`src/rtl/mac_pipelined_dotprod.sv`:
```
// ---------------------------------------------------------------------------
// mac_pipelined_dotprod
//
// Two-stage pipelined multiply-accumulate engine that produces one dot product
// per frame of TERMS operand pairs. Stage 1 registers the full-precision
// product a*b; stage 2 folds it into the running accumulator. Frame boundaries
// come from an internal term counter, so operands only need a valid strobe.
// Signed/unsigned operation and wrap/saturate behaviour are parameters.
//
// Ports
//   clk           rising-edge clock
//   reset         synchronous, active-high; clears every register
//   clear         synchronous frame abort; a same-cycle valid input becomes
//                 term 0 of the new frame
//   in_valid      a/b valid this cycle (always accepted, no backpressure)
//   a, b          operands, IN_W bits
//   acc_out       running accumulator of the current frame
//   term_idx      number of terms accepted so far in the current frame
//   result        last completed dot product, held until the next frame ends
//   result_valid  one-cycle pulse when result is updated
//   overflow      wrap/saturation occurred in the frame reported by result
// ---------------------------------------------------------------------------
module mac_pipelined_dotprod #(
    parameter int IN_W     = 16,
    parameter int ACC_W    = 36,
    parameter int TERMS    = 16,
    parameter int SIGNED   = 0,
    parameter int SATURATE = 0,
    localparam int CNT_W   = $clog2(TERMS) + 1
) (
    input  logic             clk,
    input  logic             reset,
    input  logic             clear,
    input  logic             in_valid,
    input  logic [IN_W-1:0]  a,
    input  logic [IN_W-1:0]  b,
    output logic [ACC_W-1:0] acc_out,
    output logic [CNT_W-1:0] term_idx,
    output logic [ACC_W-1:0] result,
    output logic             result_valid,
    output logic             overflow
);

    generate
        if (ACC_W < 2 * IN_W) begin : g_bad_acc_w
            $error("mac_pipelined_dotprod: ACC_W must be >= 2*IN_W");
        end
        if (TERMS < 1) begin : g_bad_terms
            $error("mac_pipelined_dotprod: TERMS must be >= 1");
        end
    endgenerate

    localparam logic IS_SIGNED = (SIGNED != 0);
    localparam logic IS_SAT    = (SATURATE != 0);

    // ------------------------------------------------------------------
    // Stage 1: product register and term counter
    // ------------------------------------------------------------------
    logic [2*IN_W-1:0] p1_reg;
    logic              v1_reg;
    logic              last1_reg;
    logic [CNT_W-1:0]  term_idx_reg;

    // One extra bit lets a single signed multiplier serve both modes: the
    // extension bit is the operand MSB in signed mode and zero otherwise.
    logic signed [IN_W:0]     a_ext;
    logic signed [IN_W:0]     b_ext;
    logic signed [2*IN_W-1:0] prod;
    logic [CNT_W-1:0]         cur_idx;
    logic                     is_last;
    logic [CNT_W-1:0]         idx_next;

    assign a_ext = $signed({IS_SIGNED & a[IN_W-1], a});
    assign b_ext = $signed({IS_SIGNED & b[IN_W-1], b});
    // Product of two (IN_W+1)-bit values always fits in 2*IN_W bits for
    // either mode, so truncating the context width loses nothing.
    assign prod  = a_ext * b_ext;

    // A clear restarts numbering, so a same-cycle input is term 0.
    assign cur_idx  = clear ? '0 : term_idx_reg;
    assign is_last  = (cur_idx == CNT_W'(TERMS - 1));
    assign idx_next = is_last ? '0 : cur_idx + CNT_W'(1);

    always_ff @(posedge clk) begin
        if (reset) begin
            p1_reg       <= '0;
            v1_reg       <= 1'b0;
            last1_reg    <= 1'b0;
            term_idx_reg <= '0;
        end else begin
            v1_reg <= in_valid;
            if (in_valid) begin
                p1_reg       <= prod;
                last1_reg    <= is_last;
                term_idx_reg <= idx_next;
            end else begin
                last1_reg    <= 1'b0;
                term_idx_reg <= cur_idx;
            end
        end
    end

    // ------------------------------------------------------------------
    // Stage 2: accumulate, overflow detection, frame completion
    // ------------------------------------------------------------------
    logic [ACC_W-1:0] acc_reg;
    logic             ovf_f_reg;
    logic [ACC_W-1:0] result_reg;
    logic             overflow_reg;
    logic             result_valid_reg;

    logic signed [2*IN_W:0] p_s;
    logic [ACC_W-1:0]       p_ext;
    logic [ACC_W:0]         sum_full;
    logic                   carry;
    logic                   s_ovf;
    logic                   this_ovf;
    logic [ACC_W-1:0]       sat_val;
    logic [ACC_W-1:0]       sum_c;

    assign p_s      = $signed({IS_SIGNED & p1_reg[2*IN_W-1], p1_reg});
    assign p_ext    = ACC_W'(p_s);
    assign sum_full = {1'b0, acc_reg} + {1'b0, p_ext};
    assign carry    = sum_full[ACC_W];
    assign s_ovf    = (acc_reg[ACC_W-1] == p_ext[ACC_W-1]) &&
                      (sum_full[ACC_W-1] != acc_reg[ACC_W-1]);
    assign this_ovf = IS_SIGNED ? s_ovf : carry;

    // Signed overflow only happens when both addends share a sign, so the
    // accumulator sign tells which rail to clamp to.
    always_comb begin
        sat_val = '1;
        if (IS_SIGNED) begin
            sat_val = acc_reg[ACC_W-1] ? {1'b1, {(ACC_W-1){1'b0}}}
                                       : {1'b0, {(ACC_W-1){1'b1}}};
        end
    end

    assign sum_c = (IS_SAT && this_ovf) ? sat_val : sum_full[ACC_W-1:0];

    always_ff @(posedge clk) begin
        if (reset) begin
            acc_reg          <= '0;
            ovf_f_reg        <= 1'b0;
            result_reg       <= '0;
            overflow_reg     <= 1'b0;
            result_valid_reg <= 1'b0;
        end else begin
            result_valid_reg <= 1'b0;
            if (clear) begin
                // In-flight product is dropped; result/overflow keep the last frame.
                acc_reg   <= '0;
                ovf_f_reg <= 1'b0;
            end else if (v1_reg) begin
                if (last1_reg) begin
                    result_reg       <= sum_c;
                    overflow_reg     <= ovf_f_reg | this_ovf;
                    result_valid_reg <= 1'b1;
                    acc_reg          <= '0;
                    ovf_f_reg        <= 1'b0;
                end else begin
                    acc_reg   <= sum_c;
                    ovf_f_reg <= ovf_f_reg | this_ovf;
                end
            end
        end
    end

    assign acc_out      = acc_reg;
    assign term_idx     = term_idx_reg;
    assign result       = result_reg;
    assign result_valid = result_valid_reg;
    assign overflow     = overflow_reg;

endmodule

```
`config.mk`:
```
export PLATFORM = asap7
export DESIGN_NAME = mac_pipelined_dotprod
export DESIGN_NICKNAME = d
export VERILOG_FILES = /design/src/rtl/mac_pipelined_dotprod.sv
export SDC_FILE = /design/constraint.sdc
export NUM_CORES = 1
export LEC_CHECK = 0
export ABC_AREA = 0
export BUFFER_PORTS_ARGS = -buffer_cell BUFx2_ASAP7_75t_R
export CORE_MARGIN = 0.75
export CORE_UTILIZATION = 60
export CORNER = TC
export CTS_CLUSTER_SIZE = 14
export DETAILED_ROUTE_END_ITERATION = 8
export GPL_TIMING_DRIVEN = 0
export PLACE_DENSITY = 0.86
export SYNTH_ARGS = -nofsm -noshare
export SYNTH_HDL_FRONTEND = slang
export SYNTH_SLANG_ARGS = --single-unit
```
`constraint.sdc`:
```
# times in ps, capacitances in fF
create_clock -name clk -period 2490 [get_ports clk]
set_input_delay 124.5 -clock clk [delete_from_list [all_inputs] [get_ports clk]]
set_output_delay 124.5 -clock clk [all_outputs]
set_load 0.5 [all_outputs]
```
==> results.ini, run 1 <==
[placement]
placed_area_um2 = 223
portBuffers = 104
placed_cells = 2092
place_ws_ps = 1481
routabilityCongestion = 0.653
dpl.hpwl_mm = 3.59

[worst_setup_path]
path_common_cell = FAx1
worstPathMaxFanout = 10
cp-start-kind = input pin
slowest_stage = FAx1
worstPathCellList = BUFx2 -> BUFx2 -> BUFx2 -> AND2x2 -> FAx1 -> INVx1 -> FAx1 -> OR3x1 -> INVx1 -> FAx1 -> XOR2x2 -> FAx1 -> MAJx2 -> MAJx2 -> OA211x2 -> OR4x1 -> AO32x1 -> OA21x2 -> OA21x2 -> OA21x2 -> MAJx2 -> OA211x2 -> AOI211x1
cp_top_family = adder cells
cp_data_required_time_ps = 2552
cp-startpoint = a[2]
critPathBufInv = 5
arrival_ps = 991
slowest_delay_ps = 89
crit_type = in -> reg
rr_startpoint = p1_reg[0]$_SDFFE_PP0P_
worstSetupEndpointType = register

[logic_synthesis]
yosysTopAreaCell = FAx1
synth_comb_area_leader = simple AND/OR/NAND/NOR gates
synth_compound_area_frac = 0.120
avgSynthCellArea_um2 = 0.114
synth_flop_cell = DFFHQNx1
synth_area_leaders = FAx1, DFFHQNx1, AND2x2
syn_area_um2 = 211
ys_seq_area_frac = 0.157
synth_simple_gate_area_frac = 0.242
ys_ff_latch = 114
synth_top_area_share = 0.184
synth.top_cells.by_count = INVx1, AND2x2, FAx1
synth_xor_area_frac = 0.142
synth_fa_ha_area_frac = 0.222
synthArstFlopShare = 0
ys_types = 40
synth_cells = 1850
synthesis.nets = 2076
post-synth-top-count-cell = INVx1
yosysWarnings = 1

[sta]
slew_headroom = 0.606
skew_ps = 7.07
hold_ws_ps = 55.3
fmax_mhz = 1080
min_period_over_period = 0.373
worst_slack_ps = 1561
hold_viol = 0
worstMarginPinSlew_ps = 126
tns_ps = 0
setup_viol = 0
rsz0062_at_grt = no
slew_viol_final = 0
period_needed_ps = 929

[route]
wl_m2_mm = 1.40
avgRoutedWirePerCell_um = 1.97
wl_m4_um = 493
wl_m3_mm = 2.20
routed_wl_mm = 4.18
ant_nets = 0
routed.top_layer = M5
via_per_inst = 6.97
drt_iter0_markers = 346
num_vias = 14813
drc = 0
drt_pre_antenna_iters = 4

[layout]
fin_util = 0.656
nFillCells = 1662
antenna_cells = 0
instances_no_fill = 2124
nNetsFinal = 2199
drive_above_1_share = 0.473
syn_to_final_growth_pct = 8.54
design_area_um2 = 229

[pwr]
irDropWorstVdd_uv = 2420
p_total_mw = 0.754
leakage_nw = 195
p_per_area_mw_per_mm2 = 3290

[clocking]
cts_buffers = 17
hold_buffers = 0
cts_tree = done
ctsResizeCount = 0
clock_sinks = 114
clockBufferDepth = 2
htree_levels = 4
clkTransAtPathRegs_ps = 15
post-cts-setup-buffer-count = 0
clk_latency_ps = 84
clockRootBuffer = BUFx4

[floorplan]
dieArea_um2 = 410
ios = 115
start_util = 0.605
die_h_um = 20.3
core_um2 = 349
die_x_um = 20.3
rows = 69

[hold_path]
hold_path_startpoint = term_idx[4]$_SDFF_PP0_
min_path_type = reg -> reg

[global_route]
grtUsageTotal = 0.127
grt_pass1_vias = 14368
grt_max_degree = 17
grt_pass1_wl_mm = 6.88
grt_overflow = 0

[run_status]
status = finished, final reports clean

[run]
cap_violations = 0

## where the power goes
part	leakage, nW	switching (mW)	internal (mW)
clock network	9.59	0.0251	0.0510
registers	25.2	0.00817	0.0665
logic	160	0.279	0.324
total	195	0.313	0.441
## cell families (layout without fill, tap and decap cells)
group | count (synthesis) | count (layout)
adders and majority gates | 251 | 251
xor gates and xnor gates | 187 | 187
and+or+nand+nor | 576 | 576
DFF | 114 | 114
buffers and inverters | 504 | 640
AOI/OAI and AO/OA | 218 | 218
## metal layers
layer | vias up | GRT usage
M4 | 107 | 0.0242
M7 | - | 0
M2 | 8188 | 0.288
M1 | 5452 | -
M5 | 0 | 0.0198
M6 | 0 | 0
M3 | 1066 | 0.278
## final timing paths
path         slack [ps]                       end  cells past startpoint
min reg2reg          55      last1_reg$_SDFF_PP0_                      1
max reg2reg        1978  acc_out[34]$_SDFFE_PP0P_                     13
max                1561   p1_reg[31]$_SDFFE_PP0P_                     23
min                  55      last1_reg$_SDFF_PP0_                      1
## final cells by class
| class | count | area, µm² | share of cell area |
|---|---|---|---|
| Inverter | 418 | 18.3 | 0.0798 |
| Sequential cell | 114 | 33.2 | 0.145 |
| Timing Repair Buffer | 104 | 7.58 | 0.0331 |
| Clock buffer | 26 | 5.88 | 0.0256 |
| Clock inverter | 6 | 0.539 | 0.00235 |
| Multi-Input combinational cell | 1232 | 153 | 0.669 |
| Buffer | 86 | 6.34 | 0.0277 |
| Tap cell | 138 | 4.02 | 0.0176 |
## layout by cell type (no fill, tap or decap), types with 46 or more instances in the layout
master	count
AND2x2	303
BUFx2	191
DFFHQNx1	114
FAx1	190
INVx1	418
MAJx2	60
NAND2x1	105
OA211x2	67
OA21x2	47
OR2x2	46
XNOR2x2	107
XOR2x2	77
## worst register-to-register path, stage by stage (launching register included)
cell and delay, ps:
DFFHQNx1 75, NOR2x1 25, FAx1 31, MAJx2 37
MAJx2 32, OA211x2 39, OA31x2 31, OA211x2 41
OR3x1 31, AND3x2 23, OA21x2 35, OR3x1 45
AND4x1 24, AO221x2 34
Note: power is estimated with default switching activity, not from simulation.
==> inputs of run 2 (changes only) <==
--- a/config.mk
+++ b/config.mk
@@ -5,15 +5,15 @@
 export SDC_FILE = /design/constraint.sdc
 export NUM_CORES = 1
 export LEC_CHECK = 0
-export ABC_AREA = 0
+export ABC_AREA = 1
 export BUFFER_PORTS_ARGS = -buffer_cell BUFx2_ASAP7_75t_R
 export CORE_MARGIN = 0.75
-export CORE_UTILIZATION = 60
+export CORE_UTILIZATION = 56
 export CORNER = TC
 export CTS_CLUSTER_SIZE = 14
 export DETAILED_ROUTE_END_ITERATION = 8
 export GPL_TIMING_DRIVEN = 0
-export PLACE_DENSITY = 0.86
+export PLACE_DENSITY = 0.85
 export SYNTH_ARGS = -nofsm -noshare
 export SYNTH_HDL_FRONTEND = slang
 export SYNTH_SLANG_ARGS = --single-unit
==> constraint.sdc (replaced) <==
# times in ps, capacitances in fF
create_clock -name clk -period 750 [get_ports clk]
set_input_delay 37.5 -clock clk [delete_from_list [all_inputs] [get_ports clk]]
set_output_delay 37.5 -clock clk [all_outputs]
set_load 0.5 [all_outputs]
==> results.ini, run 2 <==
[run_status]
status = finished, final reports clean

[worst_setup_path]
slowest_delay_ps = 58
worstSetupEndpointType = register
cp-startpoint = b[4]
cp_data_required_time_ps = 813
slowest_stage = FAx1
crit_end = p1_reg[27]$_SDFFE_PP0P_
crit_type = in -> reg
regToRegSetupSlack_ps = 287
worstPathMaxFanout = 10
r2r-end = acc_out[34]$_SDFFE_PP0P_
cp-start-kind = input pin
path_common_cell = INVx1
rr_startpoint = p1_reg[0]$_SDFFE_PP0P_
arrival_ps = 784
reg2regPathDepth = 16

[global_route]
grt_overflow = 0
grt_max_degree = 17
grt_pass1_wl_mm = 6.79
grtUsageTotal = 0.119
grt_pass1_vias = 14204

[logic_synthesis]
synthesis.nets = 2113
ys_ff_latch = 114
synthArstFlopShare = 0
yosysWarnings = 1
synth.top_cells.by_count = INVx1, AND2x2, FAx1
synth_comb_area_leader = simple AND/OR/NAND/NOR gates
yosysTopAreaCell = FAx1
post-synth-top-count-cell = INVx1
synth_area_leaders = FAx1, DFFHQNx1, AND2x2
synth_simple_gate_area_frac = 0.232
synth_top_area_share = 0.185
synth_compound_area_frac = 0.161
synth_cells = 1887
syn_area_um2 = 210
synth_xor_area_frac = 0.141
synth_flop_cell = DFFHQNx1
ys_seq_area_frac = 0.158
synth_fa_ha_area_frac = 0.186
avgSynthCellArea_um2 = 0.111
ys_types = 37

[layout]
design_area_um2 = 230
final-seq-area_um2 = 33.2
antenna_cells = 0
instances_no_fill = 2177
syn_to_final_growth_pct = 9.59
nNetsFinal = 2248
final_cell_mix = INVx1, AND2x2, FAx1, BUFx2, XOR2x2
final_common_cell = INVx1
fin_util = 0.620
nFillCells = 1765
multi_input_area_um2 = 151
drive_above_1_share = 0.393

[placement]
dpl.hpwl_mm = 3.55
routabilityCongestion = 0.629
placed_area_um2 = 222
placed_cells = 2132
place_ws_ps = -111
portBuffers = 103

[route]
avgRoutedWirePerCell_um = 1.87
wl_m4_um = 512
wl_m3_mm = 2.13
drt_iter0_markers = 370
via_per_inst = 6.59
wl_m2_mm = 1.37
drt_pre_antenna_iters = 6
routed_wl_mm = 4.07
ant_nets = 0
drc = 0
num_vias = 14351

[pwr]
leakage_nw = 193
p_per_area_mw_per_mm2 = 11100
p_total_mw = 2.56
irDropWorstVdd_uv = 6630

[clocking]
htree_levels = 4
clock_sinks = 114
clkTransAtPathRegs_ps = 14
cts_buffers = 17
cts_tree = done
clockBufferDepth = 2
clk_latency_ps = 84
clockRootBuffer = BUFx4

[sta]
worst_slack_ps = 28.9
slew_headroom = 0.688
worstMarginPinSlew_ps = 99.9
slew_viol_final = 0
period_needed_ps = 721
skew_ps = 5.32
hold_viol = 0
hold_ws_ps = 10.7
fmax_mhz = 1390
setup_viol = 0
tns_ps = 0
min_period_over_period = 0.962

[floorplan]
core_um2 = 371
die_x_um = 20.9
start_util = 0.566
dieArea_um2 = 435
ios = 115
die_h_um = 20.9
rows = 71

[hold_path]
min_path_type = in -> reg

[run]
cap_violations = 0

-- run 2: power by group --
part	total, mW	internal, mW	leakage, nW	switching (mW)
registers	0.243	0.221	25.2	0.0217
logic	2.07	1.08	158	0.988
clock network	0.241	0.159	9.06	0.0823
total	2.56	1.46	193	1.09
-- run 2: how the worst min path moves through the flow --
stage,startpoint,end,cells past startpoint
3_3_place_gp,term_idx[4]$_SDFF_PP0_,last1_reg$_SDFF_PP0_,1
4_1_cts,reset,result_valid$_SDFF_PP0_,3
5_1_grt,in_valid,p1_reg[3]$_SDFFE_PP0P_,3
3_5_place_dp,term_idx[4]$_SDFF_PP0_,last1_reg$_SDFF_PP0_,1
6_report,clear,last1_reg$_SDFF_PP0_,4
2_1_floorplan,clear,last1_reg$_SDFF_PP0_,2
-- run 2: final cells by class --
class | count | share of cell area
inverter | 453 | 0.0866
timing repair buffer | 124 | 0.0405
clock inverter | 7 | 0.00260
clock buffer | 25 | 0.0240
tap | 142 | 0.0180
buffer | 65 | 0.0253
sequential | 114 | 0.145
multi-input combinational | 1247 | 0.658
-- run 2: cell families (layout without fill, tap and decap cells) --
logic type,count (synthesis),after routing
AO/OA/AOI/OAI,320,320
XOR/XNOR,184,184
AND/OR/NAND/NOR,551,551
buffers and inverters,526,674
adder cells (fa/ha/maj),192,192
flip-flops,114,114
-- run 2: repair_timing --
action,CTS,global route
pin swaps,2,16
setup endpoints to repair,7,10
setup buffers,4,15
hold buffers,2,0
hold endpoints to repair,4,0
resized for setup,0,24
-- run 2: worst max-delay path, delay by kind of cell --
kind / cells / cell delay [ps]
adders and majority gates: 6 / 277
buffers and inverters: 10 / 217
AOI/OAI and AO/OA: 6 / 129
xor gates and xnor gates: 2 / 63
and+or+nand+nor: 3 / 55
-- run 2: per-layer routing --
layer  GRT usage  share of wire
M2         0.271           0.34
M3         0.260           0.52
M4        0.0294           0.13
M5        0.0166          0.015
M6             0              0
M7             0              0
==> inputs of run 3 (changes only) <==
--- a/config.mk
+++ b/config.mk
@@ -8,12 +8,12 @@
 export ABC_AREA = 1
 export BUFFER_PORTS_ARGS = -buffer_cell BUFx2_ASAP7_75t_R
 export CORE_MARGIN = 0.75
-export CORE_UTILIZATION = 56
+export CORE_UTILIZATION = 60
 export CORNER = TC
 export CTS_CLUSTER_SIZE = 14
 export DETAILED_ROUTE_END_ITERATION = 8
 export GPL_TIMING_DRIVEN = 0
-export PLACE_DENSITY = 0.85
+export PLACE_DENSITY = 0.86
 export SYNTH_ARGS = -nofsm -noshare
 export SYNTH_HDL_FRONTEND = slang
 export SYNTH_SLANG_ARGS = --single-unit
==> constraint.sdc (replaced) <==
# times in ps, capacitances in fF
create_clock -name clk -period 780 [get_ports clk]
set_input_delay 39 -clock clk [delete_from_list [all_inputs] [get_ports clk]]
set_output_delay 39 -clock clk [all_outputs]
set_load 0.5 [all_outputs]
==> results.ini, run 3 (synthesized netlist as in run 2, its figures left out) <==
[global_route]
grt_pass1_wl_mm = 6.84
grt_pass1_vias = 14577
grt_overflow = 0
grtUsageTotal = 0.127
grt_max_degree = 17

[route]
routed_wl_mm = 4.08
wl_m3_mm = 2.09
drt_iter0_markers = 312
wl_m2_mm = 1.36
wl_m4_um = 516
ant_nets = 0
drt_pre_antenna_iters = 5
drc = 0
via_per_inst = 6.68
avgRoutedWirePerCell_um = 1.88
num_vias = 14484

[layout]
nNetsFinal = 2244
multi_input_area_um2 = 151
fin_util = 0.653
nFillCells = 1725
final_cell_mix = INVx1, AND2x2, FAx1, BUFx2, XOR2x2
drive_above_1_share = 0.390
syn_to_final_growth_pct = 8.39
antenna_cells = 0
final-seq-area_um2 = 33.2
final_common_cell = INVx1

[worst_setup_path]
cp_top_family = adder cells
worstPathMaxFanout = 10
slowest_delay_ps = 71
rr_startpoint = p1_reg[0]$_SDFFE_PP0P_
cp-startpoint = a[3]
cp-start-kind = input pin
worstSetupEndpointType = register
arrival_ps = 817
slowest_stage = FAx1
cp_data_required_time_ps = 843
reg2regPathDepth = 16
cp.depth = 28
crit_type = in -> reg
critPathBufInv = 8

[clocking]
clockRootBuffer = BUFx4
clockBufferDepth = 2
htree_levels = 4
clk_latency_ps = 85
clock_sinks = 114
cts_tree = done
clkTransAtPathRegs_ps = 14
cts_buffers = 17

[pwr]
leakage_nw = 188
irDropWorstVdd_uv = 5490
p_total_mw = 2.37
p_per_area_mw_per_mm2 = 10400

[hold_path]
min_path_type = in -> reg
hold_path_startpoint = in_valid
min_path_cells = 3

[floorplan]
start_util = 0.603
die_h_um = 20.2
rows = 69
core_um2 = 348
ios = 115
dieArea_um2 = 408
die_x_um = 20.2

[placement]
dpl.hpwl_mm = 3.55
routabilityCongestion = 0.608
portBuffers = 103
place_ws_ps = -92.2

[sta]
worst_slack_ps = 26.1
tns_ps = 0
slew_headroom = 0.674
hold_viol = 0
skew_ps = 6.24
min_period_over_period = 0.967
period_needed_ps = 754
fmax_mhz = 1330
setup_viol = 0
worstMarginPinSlew_ps = 104
slew_viol_final = 0

[run]
cap_violations = 0

[run_status]
status = finished, final reports clean

## run 3: changes by cell type in the layout (fill, tap and decap cells not counted), moves of 2 or more
| cell | previous run | this run |
|---|---|---|
| BUFx6f | 7 | 1 |
| BUFx10 | 19 | 21 |
| BUFx3 | 29 | 13 |
| BUFx12f | 2 | 0 |
| BUFx2 | 150 | 174 |
| BUFx24 | 3 | 0 |
| BUFx4f | 3 | 1 |
| INVx6 | 2 | 0 |
## run 3: cell type report
type | instances | area share
multi-input cells | 1247 | 0.665
flip-flops and latches | 114 | 0.146
inverters | 453 | 0.0875
repair buffers | 112 | 0.0364
plain buffers | 73 | 0.0241
clock buffers | 26 | 0.0208
well taps | 138 | 0.0177
clock inverters | 6 | 0.00205
## run 3: stage by stage
step | hold slack, ps | instance area (µm²) | cells
floorplan | 56.5 | 210 | 1887
global placement | 58.5 | 221 | 2128
detailed placement | 60.9 | 221 | 2128
CTS | 6.98 | 227 | 2164
global route | 7.06 | 227 | 2169
finish | 7.32 | 227 | 2169
## run 3: final timing paths
check	end	slack (ps)
setup / recovery	p1_reg[27]$_SDFFE_PP0P_	26
hold / removal	p1_reg[0]$_SDFFE_PP0P_	7
setup reg to reg	acc_out[34]$_SDFFE_PP0P_	322
hold reg to reg	last1_reg$_SDFF_PP0_	65
## run 3: layer usage
metal	up-vias	global-route usage	share of wire
M1	5441	-	-
M3	965	0.275	0.51
M6	0	0	0
M2	7986	0.290	0.33
M7	-	0	0
M5	0	0.0276	0.027
M4	92	0.0232	0.13
## run 3: tightest hold or removal path, stage by stage
cell and delay, ps:
BUFx2 25, NOR2x1 16, AO32x1 21
## run 3: report_power, final
group	leakage [nW]	internal (mW)	switching (mW)
Clock	7.42	0.125	0.0752
Combinational	155	0.998	0.938
Sequential	25.2	0.213	0.0209
Total	188	1.34	1.03
## run 3: what timing repair did
item	4_1_cts	5_1_grt
setup buffers	2	5
setup endpoints to repair	1	8
hold endpoints to repair	2	0
pin swaps	1	5
resized for setup	0	2
hold buffers	2	0
